==> config.mk <==
export PLATFORM = ihp-sg13g2
export DESIGN_NAME = sync_fifo_param
export DESIGN_NICKNAME = d
export VERILOG_FILES = /design/src/rtl/fifo_pkg.sv /design/src/rtl/fifo_ram.sv /design/src/rtl/sync_fifo_param.sv
export SDC_FILE = /design/constraint.sdc
export NUM_CORES = 1
export LEC_CHECK = 0
export ABC_AREA = 1
export BUFFER_PORTS_ARGS = -buffer_cell sg13g2_buf_2
export CORE_ASPECT_RATIO = 1.25
export CORE_MARGIN = 18
export CORE_UTILIZATION = 35
export CTS_CLUSTER_SIZE = 8
export DETAILED_ROUTE_END_ITERATION = 8
export SYNTH_ARGS = -nofsm -noshare
export SYNTH_HDL_FRONTEND = slang
export SYNTH_SLANG_ARGS = --single-unit
==> constraint.sdc <==
create_clock -name clk -period 1.3 [get_ports clk]
set_input_delay 0 -clock clk [delete_from_list [all_inputs] [get_ports clk]]
set_output_delay 0 -clock clk [all_outputs]
set_load 0.02 [all_outputs]
==> src/rtl/fifo_pkg.sv <==
// fifo_pkg
// Types, constants and helper functions shared by the FIFO top level and its
// storage sub-module.
//   fifo_op_e  : classifies one clock cycle by which accesses were accepted.
//                The occupancy counter update is driven by this value.
//   RST_*      : values loaded into the control registers while rst is low.
//   fifo_cw()  : occupancy counter width for a given depth. The counter must
//                reach DEPTH itself, so it is one bit wider than a pointer.
//   is_pow2()  : used by the elaboration-time parameter checks.
package fifo_pkg;

  typedef enum logic [1:0] {
    OP_IDLE = 2'b00,  // no access accepted
    OP_WR   = 2'b01,  // write only
    OP_RD   = 2'b10,  // read only
    OP_RW   = 2'b11   // write and read in the same cycle
  } fifo_op_e;

  // Reset values for the control registers.
  localparam logic RST_FLAG      = 1'b0;  // overflow, underflow, dout_valid
  localparam logic RST_DOUT_ZERO = 1'b1;  // force dout to zero after reset

  function automatic int fifo_cw(input int depth);
    return $clog2(depth) + 1;
  endfunction

  function automatic bit is_pow2(input int v);
    return (v > 0) && ((v & (v - 1)) == 0);
  endfunction

endpackage

==> src/rtl/fifo_ram.sv <==
// fifo_ram
// Storage array for sync_fifo_param: one write port and one synchronous read
// port. There is no reset, so synthesis can map it onto block or distributed
// RAM.
//
// Ports:
//   clk    in   rising-edge clock
//   we     in   write enable
//   waddr  in   write address
//   wdata  in   write data
//   re     in   read enable; rdata keeps its value while re is low
//   raddr  in   read address
//   rdata  out  registered read data, valid one cycle after re
//
// The read and the write to the same address in the same cycle return the
// OLD contents (read-first). The FIFO relies on this when it is full and
// both accesses are accepted: wr_ptr equals rd_ptr in that case.
module fifo_ram #(
  parameter  int WIDTH = 16,
  parameter  int DEPTH = 32,
  localparam int AW    = $clog2(DEPTH)
) (
  input  logic             clk,
  input  logic             we,
  input  logic [AW-1:0]    waddr,
  input  logic [WIDTH-1:0] wdata,
  input  logic             re,
  input  logic [AW-1:0]    raddr,
  output logic [WIDTH-1:0] rdata
);

  logic [WIDTH-1:0] mem [DEPTH];

  // Both updates live in one process. Non-blocking semantics give the read
  // the value stored before this edge's write.
  always_ff @(posedge clk) begin
    if (we) begin
      mem[waddr] <= wdata;
    end
    if (re) begin
      rdata <= mem[raddr];
    end
  end

endmodule

==> src/rtl/sync_fifo_param.sv <==
// sync_fifo_param
// Single-clock FIFO with parametrised width and depth. It has programmable
// almost-full and almost-empty thresholds and sticky overflow/underflow
// flags.
//
// Parameters:
//   WIDTH      data word width (>= 1)
//   DEPTH      number of entries (power of two, >= 4)
//   AF_THRESH  almost_full  when counter >= AF_THRESH
//   AE_THRESH  almost_empty when counter <= AE_THRESH
//
// Ports:
//   clk           in   rising-edge clock
//   rst           in   asynchronous active-low reset
//   w_en, din     in   write request and its data
//   r_en          in   read request
//   dout          out  read data, one cycle after an accepted r_en
//   dout_valid    out  one-cycle strobe, high when dout carries new data
//   full, empty, half_full, almost_full, almost_empty
//                 out  compares of the registered occupancy
//   counter       out  occupancy, 0..DEPTH
//   overflow      out  sticky: a write was rejected
//   underflow     out  sticky: a read was rejected
//   err_clr       in   synchronous clear of both sticky flags. A new error in
//                      the same cycle takes priority over the clear.
//
// Acceptance is decided from registered state only. A write is accepted
// when the FIFO is not full, or when it is full and a read happens in the
// same cycle. A read is accepted only when the FIFO is not empty, so it
// never returns data written in the same cycle.
module sync_fifo_param
  import fifo_pkg::*;
#(
  parameter int WIDTH     = 16,
  parameter int DEPTH     = 32,
  parameter int AF_THRESH = DEPTH - 4,
  parameter int AE_THRESH = 4
) (
  input  logic                      clk,
  input  logic                      rst,
  input  logic                      w_en,
  input  logic [WIDTH-1:0]          din,
  input  logic                      r_en,
  output logic [WIDTH-1:0]          dout,
  output logic                      dout_valid,
  output logic                      full,
  output logic                      empty,
  output logic                      half_full,
  output logic                      almost_full,
  output logic                      almost_empty,
  output logic [fifo_cw(DEPTH)-1:0] counter,
  output logic                      overflow,
  output logic                      underflow,
  input  logic                      err_clr
);

  localparam int AW = $clog2(DEPTH);
  localparam int CW = fifo_cw(DEPTH);

  // Thresholds sized to the counter so the compares need no widening.
  localparam logic [CW-1:0] DEPTH_C = CW'(DEPTH);
  localparam logic [CW-1:0] HALF_C  = CW'(DEPTH / 2);
  localparam logic [CW-1:0] AF_C    = CW'(AF_THRESH);
  localparam logic [CW-1:0] AE_C    = CW'(AE_THRESH);

  // ---------------------------------------------------------------------
  // Elaboration-time parameter checks
  // ---------------------------------------------------------------------
  generate
    if (WIDTH < 1) begin : g_bad_width
      $error("sync_fifo_param: WIDTH must be >= 1");
    end
    if (!is_pow2(DEPTH) || (DEPTH < 4)) begin : g_bad_depth
      $error("sync_fifo_param: DEPTH must be a power of two and >= 4");
    end
    if (!((AE_THRESH > 0) && (AE_THRESH < AF_THRESH) && (AF_THRESH <= DEPTH)))
    begin : g_bad_thresh
      $error("sync_fifo_param: need 0 < AE_THRESH < AF_THRESH <= DEPTH");
    end
  endgenerate

  // ---------------------------------------------------------------------
  // State
  // ---------------------------------------------------------------------
  logic [AW-1:0] wr_ptr_q, wr_ptr_d;
  logic [AW-1:0] rd_ptr_q, rd_ptr_d;
  logic [CW-1:0] count_q,  count_d;
  logic          ovf_q,    ovf_d;
  logic          udf_q,    udf_d;
  logic          dvalid_q, dvalid_d;
  // The RAM read register has no reset. This flag masks dout to zero from
  // reset until the first accepted read loads real data.
  logic          dout_zero_q, dout_zero_d;

  logic             wr_acc;
  logic             rd_acc;
  fifo_op_e         op;
  logic [WIDTH-1:0] ram_rdata;

  // ---------------------------------------------------------------------
  // Status flags: compares of the registered counter
  // ---------------------------------------------------------------------
  assign full         = (count_q == DEPTH_C);
  assign empty        = (count_q == '0);
  assign half_full    = (count_q >= HALF_C);
  assign almost_full  = (count_q >= AF_C);
  assign almost_empty = (count_q <= AE_C);

  // When full, a write is still taken if a read frees the slot in the same
  // cycle. That read is always accepted, because full implies not empty.
  assign wr_acc = w_en & (~full | r_en);
  assign rd_acc = r_en & ~empty;

  // ---------------------------------------------------------------------
  // Next-state logic
  // ---------------------------------------------------------------------
  always_comb begin
    op = OP_IDLE;
    unique case ({rd_acc, wr_acc})
      2'b01:   op = OP_WR;
      2'b10:   op = OP_RD;
      2'b11:   op = OP_RW;
      default: op = OP_IDLE;
    endcase
  end

  always_comb begin
    wr_ptr_d    = wr_ptr_q;
    rd_ptr_d    = rd_ptr_q;
    count_d     = count_q;
    dvalid_d    = rd_acc;
    dout_zero_d = dout_zero_q & ~rd_acc;

    // Pointers are exactly AW bits, so they wrap from DEPTH-1 to 0 on
    // overflow of the addition.
    if (wr_acc) begin
      wr_ptr_d = wr_ptr_q + AW'(1);
    end
    if (rd_acc) begin
      rd_ptr_d = rd_ptr_q + AW'(1);
    end

    unique case (op)
      OP_WR:   count_d = count_q + CW'(1);
      OP_RD:   count_d = count_q - CW'(1);
      default: count_d = count_q;  // idle, or one in and one out
    endcase

    // The clear is applied first, so a same-cycle error re-sets the flag.
    ovf_d = err_clr ? 1'b0 : ovf_q;
    udf_d = err_clr ? 1'b0 : udf_q;
    if (w_en && !wr_acc) begin
      ovf_d = 1'b1;
    end
    if (r_en && !rd_acc) begin
      udf_d = 1'b1;
    end
  end

  always_ff @(posedge clk or negedge rst) begin
    if (!rst) begin
      wr_ptr_q    <= '0;
      rd_ptr_q    <= '0;
      count_q     <= '0;
      ovf_q       <= RST_FLAG;
      udf_q       <= RST_FLAG;
      dvalid_q    <= RST_FLAG;
      dout_zero_q <= RST_DOUT_ZERO;
    end else begin
      wr_ptr_q    <= wr_ptr_d;
      rd_ptr_q    <= rd_ptr_d;
      count_q     <= count_d;
      ovf_q       <= ovf_d;
      udf_q       <= udf_d;
      dvalid_q    <= dvalid_d;
      dout_zero_q <= dout_zero_d;
    end
  end

  // ---------------------------------------------------------------------
  // Storage
  // ---------------------------------------------------------------------
  // The RAM read register only loads on an accepted read. This gives the
  // one-cycle read latency, and dout holds its value between reads.
  fifo_ram #(
    .WIDTH (WIDTH),
    .DEPTH (DEPTH)
  ) u_ram (
    .clk   (clk),
    .we    (wr_acc),
    .waddr (wr_ptr_q),
    .wdata (din),
    .re    (rd_acc),
    .raddr (rd_ptr_q),
    .rdata (ram_rdata)
  );

  // ---------------------------------------------------------------------
  // Outputs
  // ---------------------------------------------------------------------
  assign dout       = dout_zero_q ? '0 : ram_rdata;
  assign dout_valid = dvalid_q;
  assign counter    = count_q;
  assign overflow   = ovf_q;
  assign underflow  = udf_q;

endmodule

Word level (Yosys, flattened, before mapping)

Memory sizes are Yosys's and may differ from the RTL's. A register that Yosys moved wholly into a read port is not among the register bits.
Index checks and enable logic that the tools add are counted.

Eq/ne operators: 6
$lt $le $gt $ge: 3
Bitwise gates (word level): 7
Add/sub/neg operators: 4
Mux-type cells: 8
Reduce and logical (&&, ||, !) cells: 8

Operator list:

| kind                | number |
|---|---|
| $mux 16             | 1 |
| $ge 6x5->1 const B  | 2 |
| $pmux 6 s2          | 1 |
| $add 5x1->5 const B | 2 |
| $add 6x1->6 const B | 1 |
| $eq 2x2->1 const B  | 3 |
| $eq 6x6->1 const B  | 1 |
| $le 6x3->1 const B  | 1 |
| $logic_not 6->1     | 1 |
| $pmux 2 s3          | 1 |
| $reduce_bool 2->1   | 3 |
| $sub 6x1->6 const B | 1 |
| $mux 1              | 5 |
| $eq 2x1->1 const B  | 2 |
| $and 1x1->1         | 3 |
| $not 1->1           | 3 |
| $logic_and 1x1->1   | 2 |
| $logic_not 1->1     | 2 |
| $or 1x1->1          | 1 |

RAM bits: 512
Input bits: 21
Word-level logic and storage cells: 44
Memories kept: 1
Output and inout bits: 30
Bits in registers: 20

Memories:

| name      | words | width | read ports | clocked after Yosys merged registers in | write ports | line           | text |
|---|---|---|---|---|---|---|---|
| u_ram.mem | 32    | 16    | 1          | 1                                       | 1           | fifo_ram.sv:32 | `logic [WIDTH-1:0] mem [DEPTH];` |

Longest topological paths before layout

Gate-level depths: netlist of run 1.

Depth after elaboration: 8
Depth in mapped cells: 16
Mapped depth without buffers: 11

By module

Synthesis of run 1 repeated with hierarchy kept, for this count alone.

Cell total of the unflattened synthesis: 3205
Area total of the unflattened synthesis: 51786.6 um^2

Modules (own cells, without submodules):

| module          | seq. area each (um^2) | instances | area each (um^2) | cells each |
|---|---|---|---|---|
| fifo_ram        | 25866.1               | 1         | 49732.7          | 3059 |
| sync_fifo_param | 979.8                 | 1         | 2053.9           | 146 |

Worst setup path after synthesis of run 1

No wires, ideal clock.

Path kind: reg2reg
Start point: register count_q[0] (netlist: counter[0])
End point: memory u_ram.mem[10][1]
Buffers on the path: 6
Stages on the path, launching flop included: 17
Data required time: 1172 ps
Path slack: -206 ps
Data arrival time: 1378 ps
Setup time: 128 ps
Clock period less this slack: 1506 ps
Cell sequence: dfrbpq_1 -> buf_8 -> nor2_2 -> nand2_2 -> nor3_2 -> nor2b_2 -> nor2_2 -> buf_8 -> inv_8 -> nor2_2 -> buf_8 -> buf_16 -> nand3_1 -> buf_8 -> buf_16 -> nand2_2 -> o21ai_1

Longest elaborated chain between the ends: 6

Ends and longest elaborated chain:

| element                      | line                   | text |
|---|---|---|
| start, declared              | sync_fifo_param.sv:87  | `logic [CW-1:0] count_q, count_d;` |
| start signal, assigned       | sync_fifo_param.sv:172 | `count_q <= count_d;` |
| $eq 6x6->1                   | sync_fifo_param.sv:103 | `assign full = (count_q == DEPTH_C);` |
| named net full               | sync_fifo_param.sv:46  | `output logic full,` |
| $not 1->1                    | sync_fifo_param.sv:111 | `assign wr_acc = w_en & (~full \| r_en);` |
| $or 1x1->1                   | sync_fifo_param.sv:111 |  |
| $and 1x1->1                  | sync_fifo_param.sv:111 |  |
| $mux 1                       | fifo_ram.sv:37         | `if (we) begin` |
| $mux 1 (not written as such) | fifo_ram.sv:38         | `mem[waddr] <= wdata;` |
| end, declared                | fifo_ram.sv:32         |  |

The timed path passes the listed nets, and every way through them passes these cells.

==> summary.md, run 1 <==
The detailed-route via count came out at 22660. By area the synthesized netlist is led by sg13g2_dfrbpq_1 (53%), sg13g2_o21ai_1 (10%), sg13g2_nand2_1 (6.8%). The tools report the post-placement worst setup slack as -0.3194 ns. Dividing the detail-routed via count by the number of cells gives 5.786. After clock tree synthesis, the clock-pin slew on the worst setup and hold paths is 0.03 ns. Power spread over the standard cell area amounts to 1124 mW/mm^2. The iteration-0 DRC count of the detailed router was 1252.

The half-perimeter wire length of the detailed placement result is 82110 microns, and the signal arrival time at the worst endpoint is 1.71 ns. The H-tree was split into 4 levels. The portion of synthesized cell area occupied by the leading cell type is 0.5347, and the hold violation total from the final report is 0.

The total overflow left after global routing is 0. The repair_antennas step left the layout with diodes totalling 0. Clock latency on the worst-skew pair, taken at its later pin, is 0.33 ns. The number of antenna violations at the first check in global routing was 1. Relative to the synthesized area, the layout overhead comes to 35.31%. Along the worst path, the maximum fanout reaches 7.

TritonCTS built the clock tree. The final cycle utilization of the critical path is 1.166, and the netlist area before placement is 0.05021 sq mm. The maximum operating frequency is 659.6 MHz. The most area-hungry cell type in the Yosys netlist is sg13g2_dfrbpq_1. The number of different library cells used by synthesis comes to 31.

The tools report the starting utilization of the core area as 0.3537. Wires add up to 114200 microns. STA classifies the critical path endpoint as a flip-flop.

Root cell of the clock tree: sg13g2_buf_16. Setup repair after global routing could not meet its margin everywhere. For the final-stage net count, the log shows 3927. The Metal3 routed wirelength is 48990 microns, and the post-detailed-route DRC marker count is 0. The worst path required time was 1.50 ns.

The worst hold path belongs to the class in2reg. CTS saw 548 sinks. The remaining max-slew budget at the tightest pin came out at 0.7804. The overall global routing resource usage came out at 0.08429. The final worst setup slack was -0.2161 ns; the amount of wire on Metal4 after detailed routing was 4241 microns. Synthesis handed over a netlist of 2912 instances.

The tools report the startpoint of the most critical register-to-register path as rd_ptr_q[0]$_DFFE_PN0P_. The worst-case IR drop observed on VDD is 43.83 mV. Layout cell share with drive strength beyond 1: 0.2786. After detailed routing, the wire length on Metal2 is 60940 microns.

The routed wirelength normalized by instance count is 29.16 microns. Setup violations remaining at the end of the flow were counted as 526. The count of standard-cell rows came out at 111.

At the pin with the least slew margin, the transition time is 0.5507 ns. The run gives 0.5347 as the share of synthesized area occupied by flip-flops and latches. Placed cell count: 3748.

The logs give 5236 nW for the leakage power and -46.34 ns for the final sum of negative setup slack. The register bit count reported by yosys is 548, and the number of I/O port buffers is 50. The checks that failed: fanout limit, setup timing. Max-cap violations in this run came to 0. Tracing the worst setup path back leads to its startpoint at rd_ptr_q[0]$_DFFE_PN0P_. The worst setup path is of the reg2reg kind. In this run the remaining antenna-violating nets after routing total 0.

The longest clock path from root to sink contains 3 buffers. The floorplan step set the die width to 374.8 microns. Entering global routing, the biggest net connects 17 pins.

In this run, CTS created clock tree buffers numbering 86. Hold is met by 0.06349 ns. Counting the fill cells in the layout gives 7894.

For the count of placed standard cells in the final layout, fillers left out, the log shows 3916. The total number of tap cells was 0. The number of pins with negative max-slew slack in the final report is 0, and the post-layout minimum cycle time is 1.516 ns.

STA classifies the critical path startpoint as a flip-flop. Most used flip-flop cell after synthesis: sg13g2_dfrbpq_1. The logs give 22780 for the via count of the first global-routing pass and 51 for the I/O pin count. The floorplan step defined a die boundary enclosing 0.1722 sq mm.

Clock skew on the completed layout was measured at 0.01109 ns. The worst hold path begins at din[2]. The die is 459.5 microns tall. The congestion estimate from routability-driven global placement came to 0.4639. Averaged over all synthesized cells, the footprint is 17.24 sq um.

The first TritonRoute pass finished after 5 iterations. The max-fanout violation count was 1; the first-pass GRT wire length was 168300 microns. The flow ran to the end, but the final reports show violations.

Power comes to 76.37 mW. Area of the core: 0.1420 sq mm. The tools report the number of synthesis warnings as 1.
power by group:
group,internal (mW),switching (mW)
Clock,10.8,5.40
Combinational,12.3,12.0
Sequential,32.7,3.16
layout make-up:
| class | instances | area [sq um] | share of cell area |
|---|---|---|---|
| repair buffers | 675 | 13510 | 0.1988 |
| multi-input cells | 1989 | 18880 | 0.2778 |
| clock buffers | 97 | 4400 | 0.06476 |
| inverters | 78 | 457.2 | 0.006729 |
| tie cells | 528 | 3832 | 0.05640 |
| clock inverters | 1 | 10.89 | 0.0001602 |
| flip-flops and latches | 548 | 26860 | 0.3953 |
kinds of logic after synthesis:
| kind of cell | Yosys count | synth area share |
|---|---|---|
| other cells | 1 | 0.0001445 |
| flops | 548 | 0.5347 |
| simple gates | 1263 | 0.2169 |
| mux | 1 | 0.0003613 |
| buf+inv | 374 | 0.1126 |
| compound gates | 714 | 0.1322 |
| xor+xnor | 11 | 0.003180 |
Yosys cell counts, drive strengths merged (7+ instances only):
library cell / number
o21ai: 564
a21oi: 91
nor3: 8
nor2: 33
nand2: 642
nand3: 344
inv: 78
nand2b: 220
nor2b: 11
a22oi: 45
xnor2: 7
a221oi: 13
buf: 296
dfrbpq: 548
routing by layer:
layer	vias up	part of all wire	global-route usage
Metal1	11640	-	-
Metal2	10500	0.53	0.2094
Metal3	504	0.43	0.1314
Metal4	8	0.037	0.005004
Metal5	-	0.00027	0
registers in the layout, indices dropped and copies added, names as in the netlist:
signal       count
underflow        1
wr_ptr_q         5
counter          6
overflow         1
u_ram.rdata     16
rd_ptr_q         5
dout_valid       1
u_ram.mem      512
dout_zero_q      1
layout by cell type, fill, tap and decap left out, drive strengths merged, types with 4 or more instances in the layout:
master / n
nor3: 8
xnor2: 7
inv: 79
dlygate4sd3: 8
a21oi: 91
and2: 4
nand2b: 220
nor2b: 11
a221oi: 13
nand3: 344
a22oi: 45
nor2: 33
nand2: 642
tiehi: 528
o21ai: 564
dfrbpq: 548
xor2: 4
buf: 764
critical path: stages, from the launching register on:
cell and delay (ns):
sg13g2_dfrbpq_2 0.24, sg13g2_nor2_2 0.11, sg13g2_buf_8 0.13, sg13g2_buf_8 0.09
sg13g2_a22oi_1 0.08, sg13g2_o21ai_1 0.08, sg13g2_a21oi_1 0.10, sg13g2_nor2b_2 0.11
sg13g2_o21ai_1 0.10, sg13g2_buf_4 0.14, sg13g2_nand3_1 0.12, sg13g2_o21ai_1 0.07
what timing repair did:
action                     in CTS  in global routing
gates resized for setup       304                142
hold buffers                    8                  0
hold endpoints to repair       20                  0
setup endpoints to repair     531                541
setup buffers                  39                 34
pin swaps                      44                 66
path summary, 6_finish.rpt:
kind                                                   to  slack [ns]  cells past startpoint
worst max-delay path             u_ram.rdata[1]$_DFFE_PP_       -0.22                     11
max in group asynchronous         wr_ptr_q[4]$_DFFE_PN0P_        0.63                      3
worst max register to register   u_ram.rdata[1]$_DFFE_PP_       -0.22                     11
worst min-delay path            u_ram.mem[3][2]$_DFFE_PP_        0.06                      3
min in group asynchronous          counter[4]$_DFFE_PN0P_        0.35                      2
worst min register to register  u_ram.mem[7][5]$_DFFE_PP_        0.28                      2
metrics by stage:
stage               area, sq um    util
global route              67950  0.4785
floorplan                 55700       -
finish                    67950  0.4785
global placement          57940  0.4081
detailed placement        57940  0.4081
CTS                       66530  0.4686
Power figures use the tool's default switching activity.
==> inputs of run 2 (changes only) <==
- ABC_AREA: 1 -> default
==> summary.md, run 2 <==
The run finished, with violations left. Failing checks: fanout limit, setup timing (unchanged). Hold violation total from the final report: 0 (unchanged). The share of the core filled with cells is 0.4482 (was 0.4785). The most flop-heavy register was u_ram.mem (unchanged). The endpoint type of the worst setup path is a flip-flop (unchanged).

The portion of synthesized cell area occupied by the leading cell type came out at 0.5551 (was 0.5347). The mean number of vias per cell works out to 6.054 (was 5.786). Registers with the most flip-flops: u_ram.mem: 512 flops, u_ram.rdata: 16 flops, counter: 6 flops (unchanged). The register bit count reported by yosys works out to 548 (unchanged). Setup repair after global routing could not meet its margin everywhere. The weighted congestion reported at the end of routability-driven placement came out at 0.4697 (was 0.4639).

The busiest layer in global routing was Metal2 (unchanged). The first-pass iteration count of the detailed router was 4 (was 5). The count of final setup violators is 536 (was 526).

Signal arrival time at the worst endpoint: 1.74 ns (was 1.71 ns). The synthesized area divided by synthesized cell count was 26.71 sq um (was 17.24 sq um); the number of synthesis warnings was 1 (unchanged). The run gives 0.33 ns (about the same) as the clock latency at the later pin of the worst-skew pair. The cell class contributing the biggest share of worst-path delay is simple AND/OR/NAND/NOR gates (was compound AO/OA/AOI/OAI gates). The run gives 21.87 mV (was 43.83 mV) as the worst voltage drop across the vdd grid.

The tools report the beginning of the critical path as counter[3]$_DFFE_PN0P_ (was rd_ptr_q[0]$_DFFE_PN0P_). Most common library cells after synthesis: sg13g2_mux2_1 (550), sg13g2_dfrbpq_1 (548), sg13g2_mux4_1 (113) (was sg13g2_o21ai_1 (564), sg13g2_dfrbpq_1 (548), sg13g2_nand2_1 (472)). The run gives 51 (unchanged) as the I/O pin count. The flip-flop count of the largest register after layout is 512 (unchanged). Worst path cell trace: nor4_2 > nand4_1 > buf_8 > buf_8 > nand3_1 > nor2_2 > buf_8 > buf_16 > mux2_1 (was nor2_2 > buf_8 > buf_8 > a22oi_1 > o21ai_1 > a21oi_1 > nor2b_2 > o21ai_1 > buf_4 > nand3_1 > o21ai_1). The cell with the most instances after synthesis is sg13g2_mux2_1 (was sg13g2_o21ai_1). The worst path required time was 1.51 ns (was 1.50 ns); the count of cell types in the netlist was 34 (was 31).

The tools report the number of pins with negative max-slew slack in the final report as 0 (unchanged). The root cell of the clock tree was sg13g2_buf_16 (unchanged). The via count of the first global-routing pass is 17690 (was 22780), and the Metal3 demand-to-capacity share in global routing is 0.1111 (was 0.1314). TritonCTS built the clock tree. Most common cell after layout, fill and taps aside: sg13g2_mux2_1 (was sg13g2_o21ai_1).

Largest cells by area after synthesis: sg13g2_dfrbpq_1 (56%), sg13g2_mux2_1 (21%), sg13g2_mux4_1 (8.9%) (was sg13g2_dfrbpq_1 (53%), sg13g2_o21ai_1 (10%), sg13g2_nand2_1 (6.8%)). Overall routed net length: 96170 microns (was 114200 microns). The number of buffer and inverter instances along the worst setup path was 4 (was 3); the max-cap check violation count was 0 (unchanged). The logs give 0.07413 (was 0.08429) for the overall global routing resource usage and 548 (unchanged) for the total clock sinks. The Metal2 global-route usage was 0.1921 (was 0.2094). Final cycle utilization of the critical path: 1.180 (was 1.166).

The area of the core is 0.1369 sq mm (was 0.1420 sq mm), and the routing usage on Metal4 is 0.002107 (was 0.005004). The half-perimeter wire length of the detailed placement result came out at 71730 microns (was 82110 microns). The tools report the iteration-0 DRC count of the detailed router as 798 (was 1252). The clock slew seen by the registers of the worst setup and hold paths works out to 0.02 ns (was 0.03 ns). For the clock skew after layout, the log shows 0.008448 ns (was 0.01109 ns). The startpoint type of the worst setup path was a flip-flop (unchanged).

The layout cell share with drive strength beyond 1 came out at 0.1775 (was 0.2786). The floorplan die height came out at 451.6 microns (was 459.5 microns). The starting utilization of the core area is 0.3534 (was 0.3537), and the slew of the pin with the lowest slew margin is 0.3951 ns (was 0.5507 ns). The tools report the startpoint of the most critical register-to-register path as counter[3]$_DFFE_PN0P_ (was rd_ptr_q[0]$_DFFE_PN0P_). The routed wirelength normalized by instance count was 35.49 microns (was 29.16 microns). The cell area power density works out to 1214 mW/mm^2 (was 1124 mW/mm^2). The pin count of the biggest net entering global routing is 17 (unchanged), and the total number of tap cells is 0 (unchanged). The tools report the number of standard cells after synthesis as 1811 (was 2912). The cell with the most instances on the worst path is sg13g2_buf_8 (was sg13g2_o21ai_1).

The remaining max-slew budget at the tightest pin was 0.8424 (was 0.7804). For the count of nets left with antenna violations after detail routing, the log shows 0 (unchanged). The number of antenna violations at the first check in global routing came out at 1 (unchanged).

The run gives 109 (was 111) as the count of standard-cell rows. The worst hold-check path type was in2reg (unchanged). Leading cell types in the layout, fill and taps excluded: sg13g2_mux2_1 (543), sg13g2_dfrbpq_1 (540), sg13g2_tiehi (528), sg13g2_buf_1 (178), sg13g2_buf_16 (149) (was sg13g2_o21ai_1 (564), sg13g2_dfrbpq_1 (541), sg13g2_tiehi (528), sg13g2_nand2_2 (473), sg13g2_nand3_1 (344)).

The post-layout minimum cycle time was 1.533 ns (was 1.516 ns). The highest net fanout along the worst path is 6 (was 7). The netlist area before placement was 0.04836 sq mm (was 0.05021 sq mm). The width of the die is 368.5 microns (was 374.8 microns), and the detailed-route via count is 16410 (was 22660). The run gives 2721 (was 3927) as the final-stage net count. The critical path's slowest cell is sg13g2_nand4_1 (was sg13g2_dfrbpq_2).

The worst hold margin is 0.09487 ns (was 0.06349 ns), and the reg-to-reg setup timing slack is -0.23 ns (was -0.22 ns). The die area came out at 0.1664 sq mm (was 0.1722 sq mm). Post-detailed-route DRC marker count: 0 (unchanged). Most area-hungry cell type in the Yosys netlist: sg13g2_dfrbpq_1 (unchanged). The layout overhead on the synthesized area works out to 26.84% (was 35.31%). For the final worst setup slack, the log shows -0.2334 ns (was -0.2161 ns). For the first-pass GRT wire length, the log shows 141500 microns (was 168300 microns). The longest individual stage delay on the worst path is 0.25 ns (was 0.24 ns). Critical path start-end classification: reg2reg (unchanged). The run gives 86 (unchanged) as the number of CTS-inserted buffers. The max-fanout violation count was 1 (unchanged). The run gives 0.5551 (was 0.5347) as the share of synthesized area occupied by flip-flops and latches. Number of H-tree levels: 4 (unchanged). The run gives 0 (unchanged) as the number of antenna cells inserted. Number of buffers between clock root and the deepest sink: 3 (unchanged). Leakage power: 5273 nW (was 5236 nW). The number of I/O port buffers is 50 (unchanged), and the global-route congestion overflow total is 0 (unchanged). Most used flip-flop cell after synthesis: sg13g2_dfrbpq_1 (unchanged).

The tools report the startpoint of the worst hold path as w_en (was din[2]). The run gives 652.2 MHz (was 659.6 MHz) as the maximum operating frequency.
==> run 2: cell type report <==
type,count,area (sq um)
multi-input combinational,1026,18090
inverter,18,112.5
sequential,548,26860
tie,528,3832
clock inverter,1,10.89
clock buffer,97,4400
timing repair buffer,492,8038
fill,7496,75510
==> run 2: worst paths after layout <==
kind / end / depth (start not counted)
worst max-delay path: u_ram.mem[1][12]$_DFFE_PP_ / 9
worst min-delay path: overflow$_DFFE_PN0P_ / 4
worst max register to register: u_ram.mem[1][12]$_DFFE_PP_ / 9
worst min register to register: overflow$_DFFE_PN0P_ / 2
max in group asynchronous: counter[2]$_DFFE_PN0P_ / 3
min in group asynchronous: wr_ptr_q[2]$_DFFE_PN0P_ / 2
==> run 2: power breakdown <==
part	internal (mW)	total, mW	switching, mW
Combinational	13.8	22.4	8.62
Sequential	33.3	36.0	2.71
Clock	10.8	16.1	5.25
==> run 2: per-layer routing <==
metal   routed length, microns  vias up
Metal2                   54080     7797
Metal1                       -     8342
Metal5                       5        -
Metal4                    2218        2
Metal3                   39870      264
==> run 2: cells by family after synthesis <==
| family | synth area share |
|---|---|
| simple gates | 0.05301 |
| flops | 0.5551 |
| compound gates | 0.01586 |
| xor+xnor | 0.004502 |
| buf+inv | 0.07604 |
| mux | 0.2954 |
| other cells | 0.0001501 |
==> run 2: repair_timing <==
action | in CTS | in global routing
setup buffers | 40 | 34
resized for setup | 176 | 102
hold buffers | 19 | 0
setup endpoints to repair | 536 | 542
endpoints found under the hold margin | 62 | 0
pin swaps | 62 | 67
==> run 2: stage by stage <==
step | TNS, ns | area [sq um] | setup slack, ns | power [mW] | cells
final | -78.26 | 61340 | -0.2334 | 74.45 | 2710
after global routing | -150.20 | 61340 | -0.3588 | 77.12 | 2710
after CTS | -110.35 | 60120 | -0.2934 | 73.67 | 2686
after detailed placement | -98.33 | 53540 | -0.3250 | 55.85 | 2534
after global placement | -79.68 | 53540 | -0.2830 | 55.29 | 2534
after floorplan | -7.685 | 52320 | -0.04621 | 49.62 | 2338
==> run 2: worst min-delay path: stages <==
cell	delay, ns
sg13g2_buf_2	0.08
sg13g2_inv_1	0.08
sg13g2_buf_1	0.15
sg13g2_o21ai_1	0.08
==> inputs of run 3 (changes only) <==
- clock period: 1.3 -> 1.41 ns (I/O delays scaled with it)
==> summary.md, run 3 (synthesis gave the netlist of run 2 again) <==
Clock slew seen by the registers of the worst setup and hold paths: 0.02 ns (about the same). The number of buffers between clock root and the deepest sink is 3 (unchanged). The Metal3 routed wirelength was 38450 microns (was 39870 microns).

The root cell of the clock tree is sg13g2_buf_16 (unchanged). The highest net fanout along the worst path is 8 (was 6), and the clock skew after layout is 0.006582 ns (was 0.008448 ns). The run gives 0 (unchanged) as the post-detailed-route DRC marker count. Cell area after placement: 0.05278 sq mm (was 0.05354 sq mm). Worst path required time: 1.61 ns (was 1.51 ns). The worst voltage drop across the vdd grid is 13.63 mV (was 21.87 mV). The depth of the worst register-to-register path is 8 (was 9), and the count of final setup violators is 501 (was 536).

The final worst setup slack is -0.1458 ns (was -0.2334 ns), and the total power after layout is 66.86 mW (was 74.45 mW). The global-route congestion overflow total is 0 (unchanged), and the filler cell count in the final layout is 7641 (was 7496). The footprint of the multi-input gates came out at 0.01802 sq mm (was 0.01809 sq mm).

The number of I/O port buffers was 50 (unchanged); the total area of sequential cells was 0.02685 sq mm (was 0.02686 sq mm). The critical path start-end classification was reg2reg (unchanged). The run gives 1 (unchanged) as the number of antenna violations at the first check in global routing. The tools report the leakage power as 5329 nW (was 5273 nW). The slew of the pin with the lowest slew margin came out at 0.3192 ns (was 0.3951 ns). Leading cell types in the layout, fill and taps excluded: sg13g2_mux2_1 (545), sg13g2_dfrbpq_1 (543), sg13g2_tiehi (528), sg13g2_buf_1 (156), sg13g2_buf_8 (114) (was sg13g2_mux2_1 (543), sg13g2_dfrbpq_1 (540), sg13g2_tiehi (528), sg13g2_buf_1 (178), sg13g2_buf_16 (149)). The final instance area was 0.05949 sq mm (was 0.06134 sq mm). The tools report the startpoint of the worst hold path as w_en (unchanged). The number of H-tree levels is 4 (unchanged), and the weighted congestion reported at the end of routability-driven placement is 0.4875 (was 0.4697).

Remaining max-slew budget at the tightest pin: 0.8727 (was 0.8424). Most common cell after layout, fill and taps aside: sg13g2_mux2_1 (unchanged). The layout cell share with drive strength beyond 1 came out at 0.1605 (was 0.1775). The most flop-heavy register was u_ram.mem (unchanged).

The final-stage net count was 2665 (was 2721); the share of the core filled with cells was 0.4347 (was 0.4482). For the number of antenna cells inserted, the log shows 0 (unchanged). The signal arrival time at the worst endpoint was 1.76 ns (was 1.74 ns); the final cycle utilization of the critical path was 1.103 (was 1.180). The count of standard-cell rows came out at 109 (unchanged). Registers with the most flip-flops: u_ram.mem: 512 flops, u_ram.rdata: 16 flops, counter: 6 flops (unchanged).

Setup repair after global routing could not meet its margin everywhere. The count of nets left with antenna violations after detail routing is 0 (unchanged), and the max-fanout violation count is 1 (unchanged). The pin count of the biggest net entering global routing was 17 (unchanged). The mean number of vias per cell was 6.035 (was 6.054). The hold violation total from the final report came out at 0 (unchanged). The via count of the first global-routing pass was 17340 (was 17690). The max-cap check violation count came out at 0 (unchanged).

For the maximum operating frequency, the log shows 642.7 MHz (was 652.2 MHz). Failing checks: fanout limit, setup timing (unchanged). Number of pins with negative max-slew slack in the final report: 0 (unchanged). For the first-pass iteration count of the detailed router, the log shows 5 (was 4).

The total number of tap cells came out at 0 (unchanged). The tools report the total clock sinks as 548 (unchanged). The Metal2 layer wirelength in the final routing was 52880 microns (was 54080 microns); the cell area power density was 1124 mW/mm^2 (was 1214 mW/mm^2). The width of the die works out to 368.5 microns (unchanged). The iteration-0 DRC count of the detailed router was 792 (was 798).

The clock latency at the later pin of the worst-skew pair was 0.33 ns (about the same). Startpoint of the most critical register-to-register path: counter[1]$_DFFE_PN0P_ (was counter[3]$_DFFE_PN0P_). The amount of wire on Metal4 after detailed routing is 1887 microns (was 2218 microns), and the layout overhead on the synthesized area is 23.00% (was 26.84%). The tools report the final sum of negative setup slack as -36.49 ns (was -78.26 ns). For the half-perimeter wire length of the detailed placement result, the log shows 71090 microns (was 71730 microns). TritonCTS built the clock tree. The beginning of the critical path is counter[1]$_DFFE_PN0P_ (was counter[3]$_DFFE_PN0P_). The die area was 0.1664 sq mm (unchanged); the detailed-route via count was 16020 (was 16410). The tools report the starting utilization of the core area as 0.3534 (unchanged). Overall routed net length: 93210 microns (was 96170 microns).

The area of the core is 0.1369 sq mm (unchanged), and the floorplan die height is 451.6 microns (unchanged). The run finished, with violations left. Worst hold-check path type: in2reg (unchanged). The flip-flop count of the largest register after layout works out to 512 (unchanged). The tools report the endpoint type of the worst setup path as a flip-flop (unchanged). The routed wirelength normalized by instance count is 35.12 microns (was 35.49 microns), and the overall global routing resource usage is 0.07248 (was 0.07413).

The startpoint type of the worst setup path was a flip-flop (unchanged). The I/O pin count is 51 (unchanged). The number of CTS-inserted buffers was 86 (unchanged). The cell count of the worst hold path is 4 (unchanged).

The tools report the first-pass GRT wire length as 138300 microns (was 141500 microns). The post-layout minimum cycle time was 1.556 ns (was 1.533 ns).
[run 3: cell count changes in the layout (fill, tap and decap cells not counted), moves of 3 or more]
cell	before	now
sg13g2_buf_16	149	113
sg13g2_buf_1	178	156
sg13g2_buf_4	16	38
sg13g2_buf_2	104	92
sg13g2_buf_8	123	114
sg13g2_nor2_1	33	39
sg13g2_nor2_2	37	31
sg13g2_dfrbpq_1	540	543
sg13g2_dfrbpq_2	8	5
sg13g2_nand2_1	30	33
sg13g2_nand2_2	5	2
[run 3: worst max-delay path, stage by stage (launching register included)]
cell and delay, ns:
sg13g2_dfrbpq_2 0.18, sg13g2_nor4_2 0.17, sg13g2_nand4_1 0.31, sg13g2_buf_8 0.17, sg13g2_buf_8 0.08, sg13g2_nand3_1 0.11, sg13g2_nor2_2 0.15, sg13g2_buf_4 0.13
sg13g2_mux2_1 0.13
[run 3: power by group]
part           switching, mW  internal [mW]
registers               2.49           30.7
logic                   7.55           11.3
clock network           4.83           9.98
[run 3: final timing paths]
kind                                             end  slack (ns)
setup reg to reg           u_ram.mem[0][6]$_DFFE_PP_       -0.15
setup / recovery           u_ram.mem[0][6]$_DFFE_PP_       -0.15
min in group asynchronous      underflow$_DFFE_PN0P_        0.30
hold reg to reg            u_ram.rdata[13]$_DFFE_PP_        0.29
max in group asynchronous    wr_ptr_q[2]$_DFFE_PN0P_        0.80
hold / removal                  overflow$_DFFE_PN0P_        0.11
[run 3: per-layer routing]
metal,part of all wire,GRT usage,vias up
Metal5,0,0,-
Metal2,0.57,0.1906,7550
Metal1,-,-,8229
Metal3,0.41,0.1072,237
Metal4,0.020,0.001066,0
[run 3: what timing repair did]
action                                 in CTS  in global routing
setup buffers                              34                 15
setup endpoints to repair                 527                542
gates resized for setup                   137                 79
endpoints found under the hold margin      61                  0
hold buffers                               20                  0
pin swaps                                  32                 46
[run 3: area by class of cell]
cell class / instances / share of cell area
clock inverters: 1 / 0.0001830
flip-flops and latches: 548 / 0.4514
inverters: 18 / 0.001861
repair buffers: 436 / 0.1052
clock buffers: 97 / 0.07396
multi-input cells: 1026 / 0.3029
tie cells: 528 / 0.06442
[run 3: per-stage QoR]
step	setup WS, ns	hold WS, ns	cells
2_1_floorplan	0.03038	0.09701	2338
6_report	-0.1458	0.1115	2654
5_1_grt	-0.2657	0.09533	2654
3_3_place_gp	-0.1945	0.1987	2498
3_5_place_dp	-0.2028	0.2079	2498
4_1_cts	-0.1614	0.06205	2645
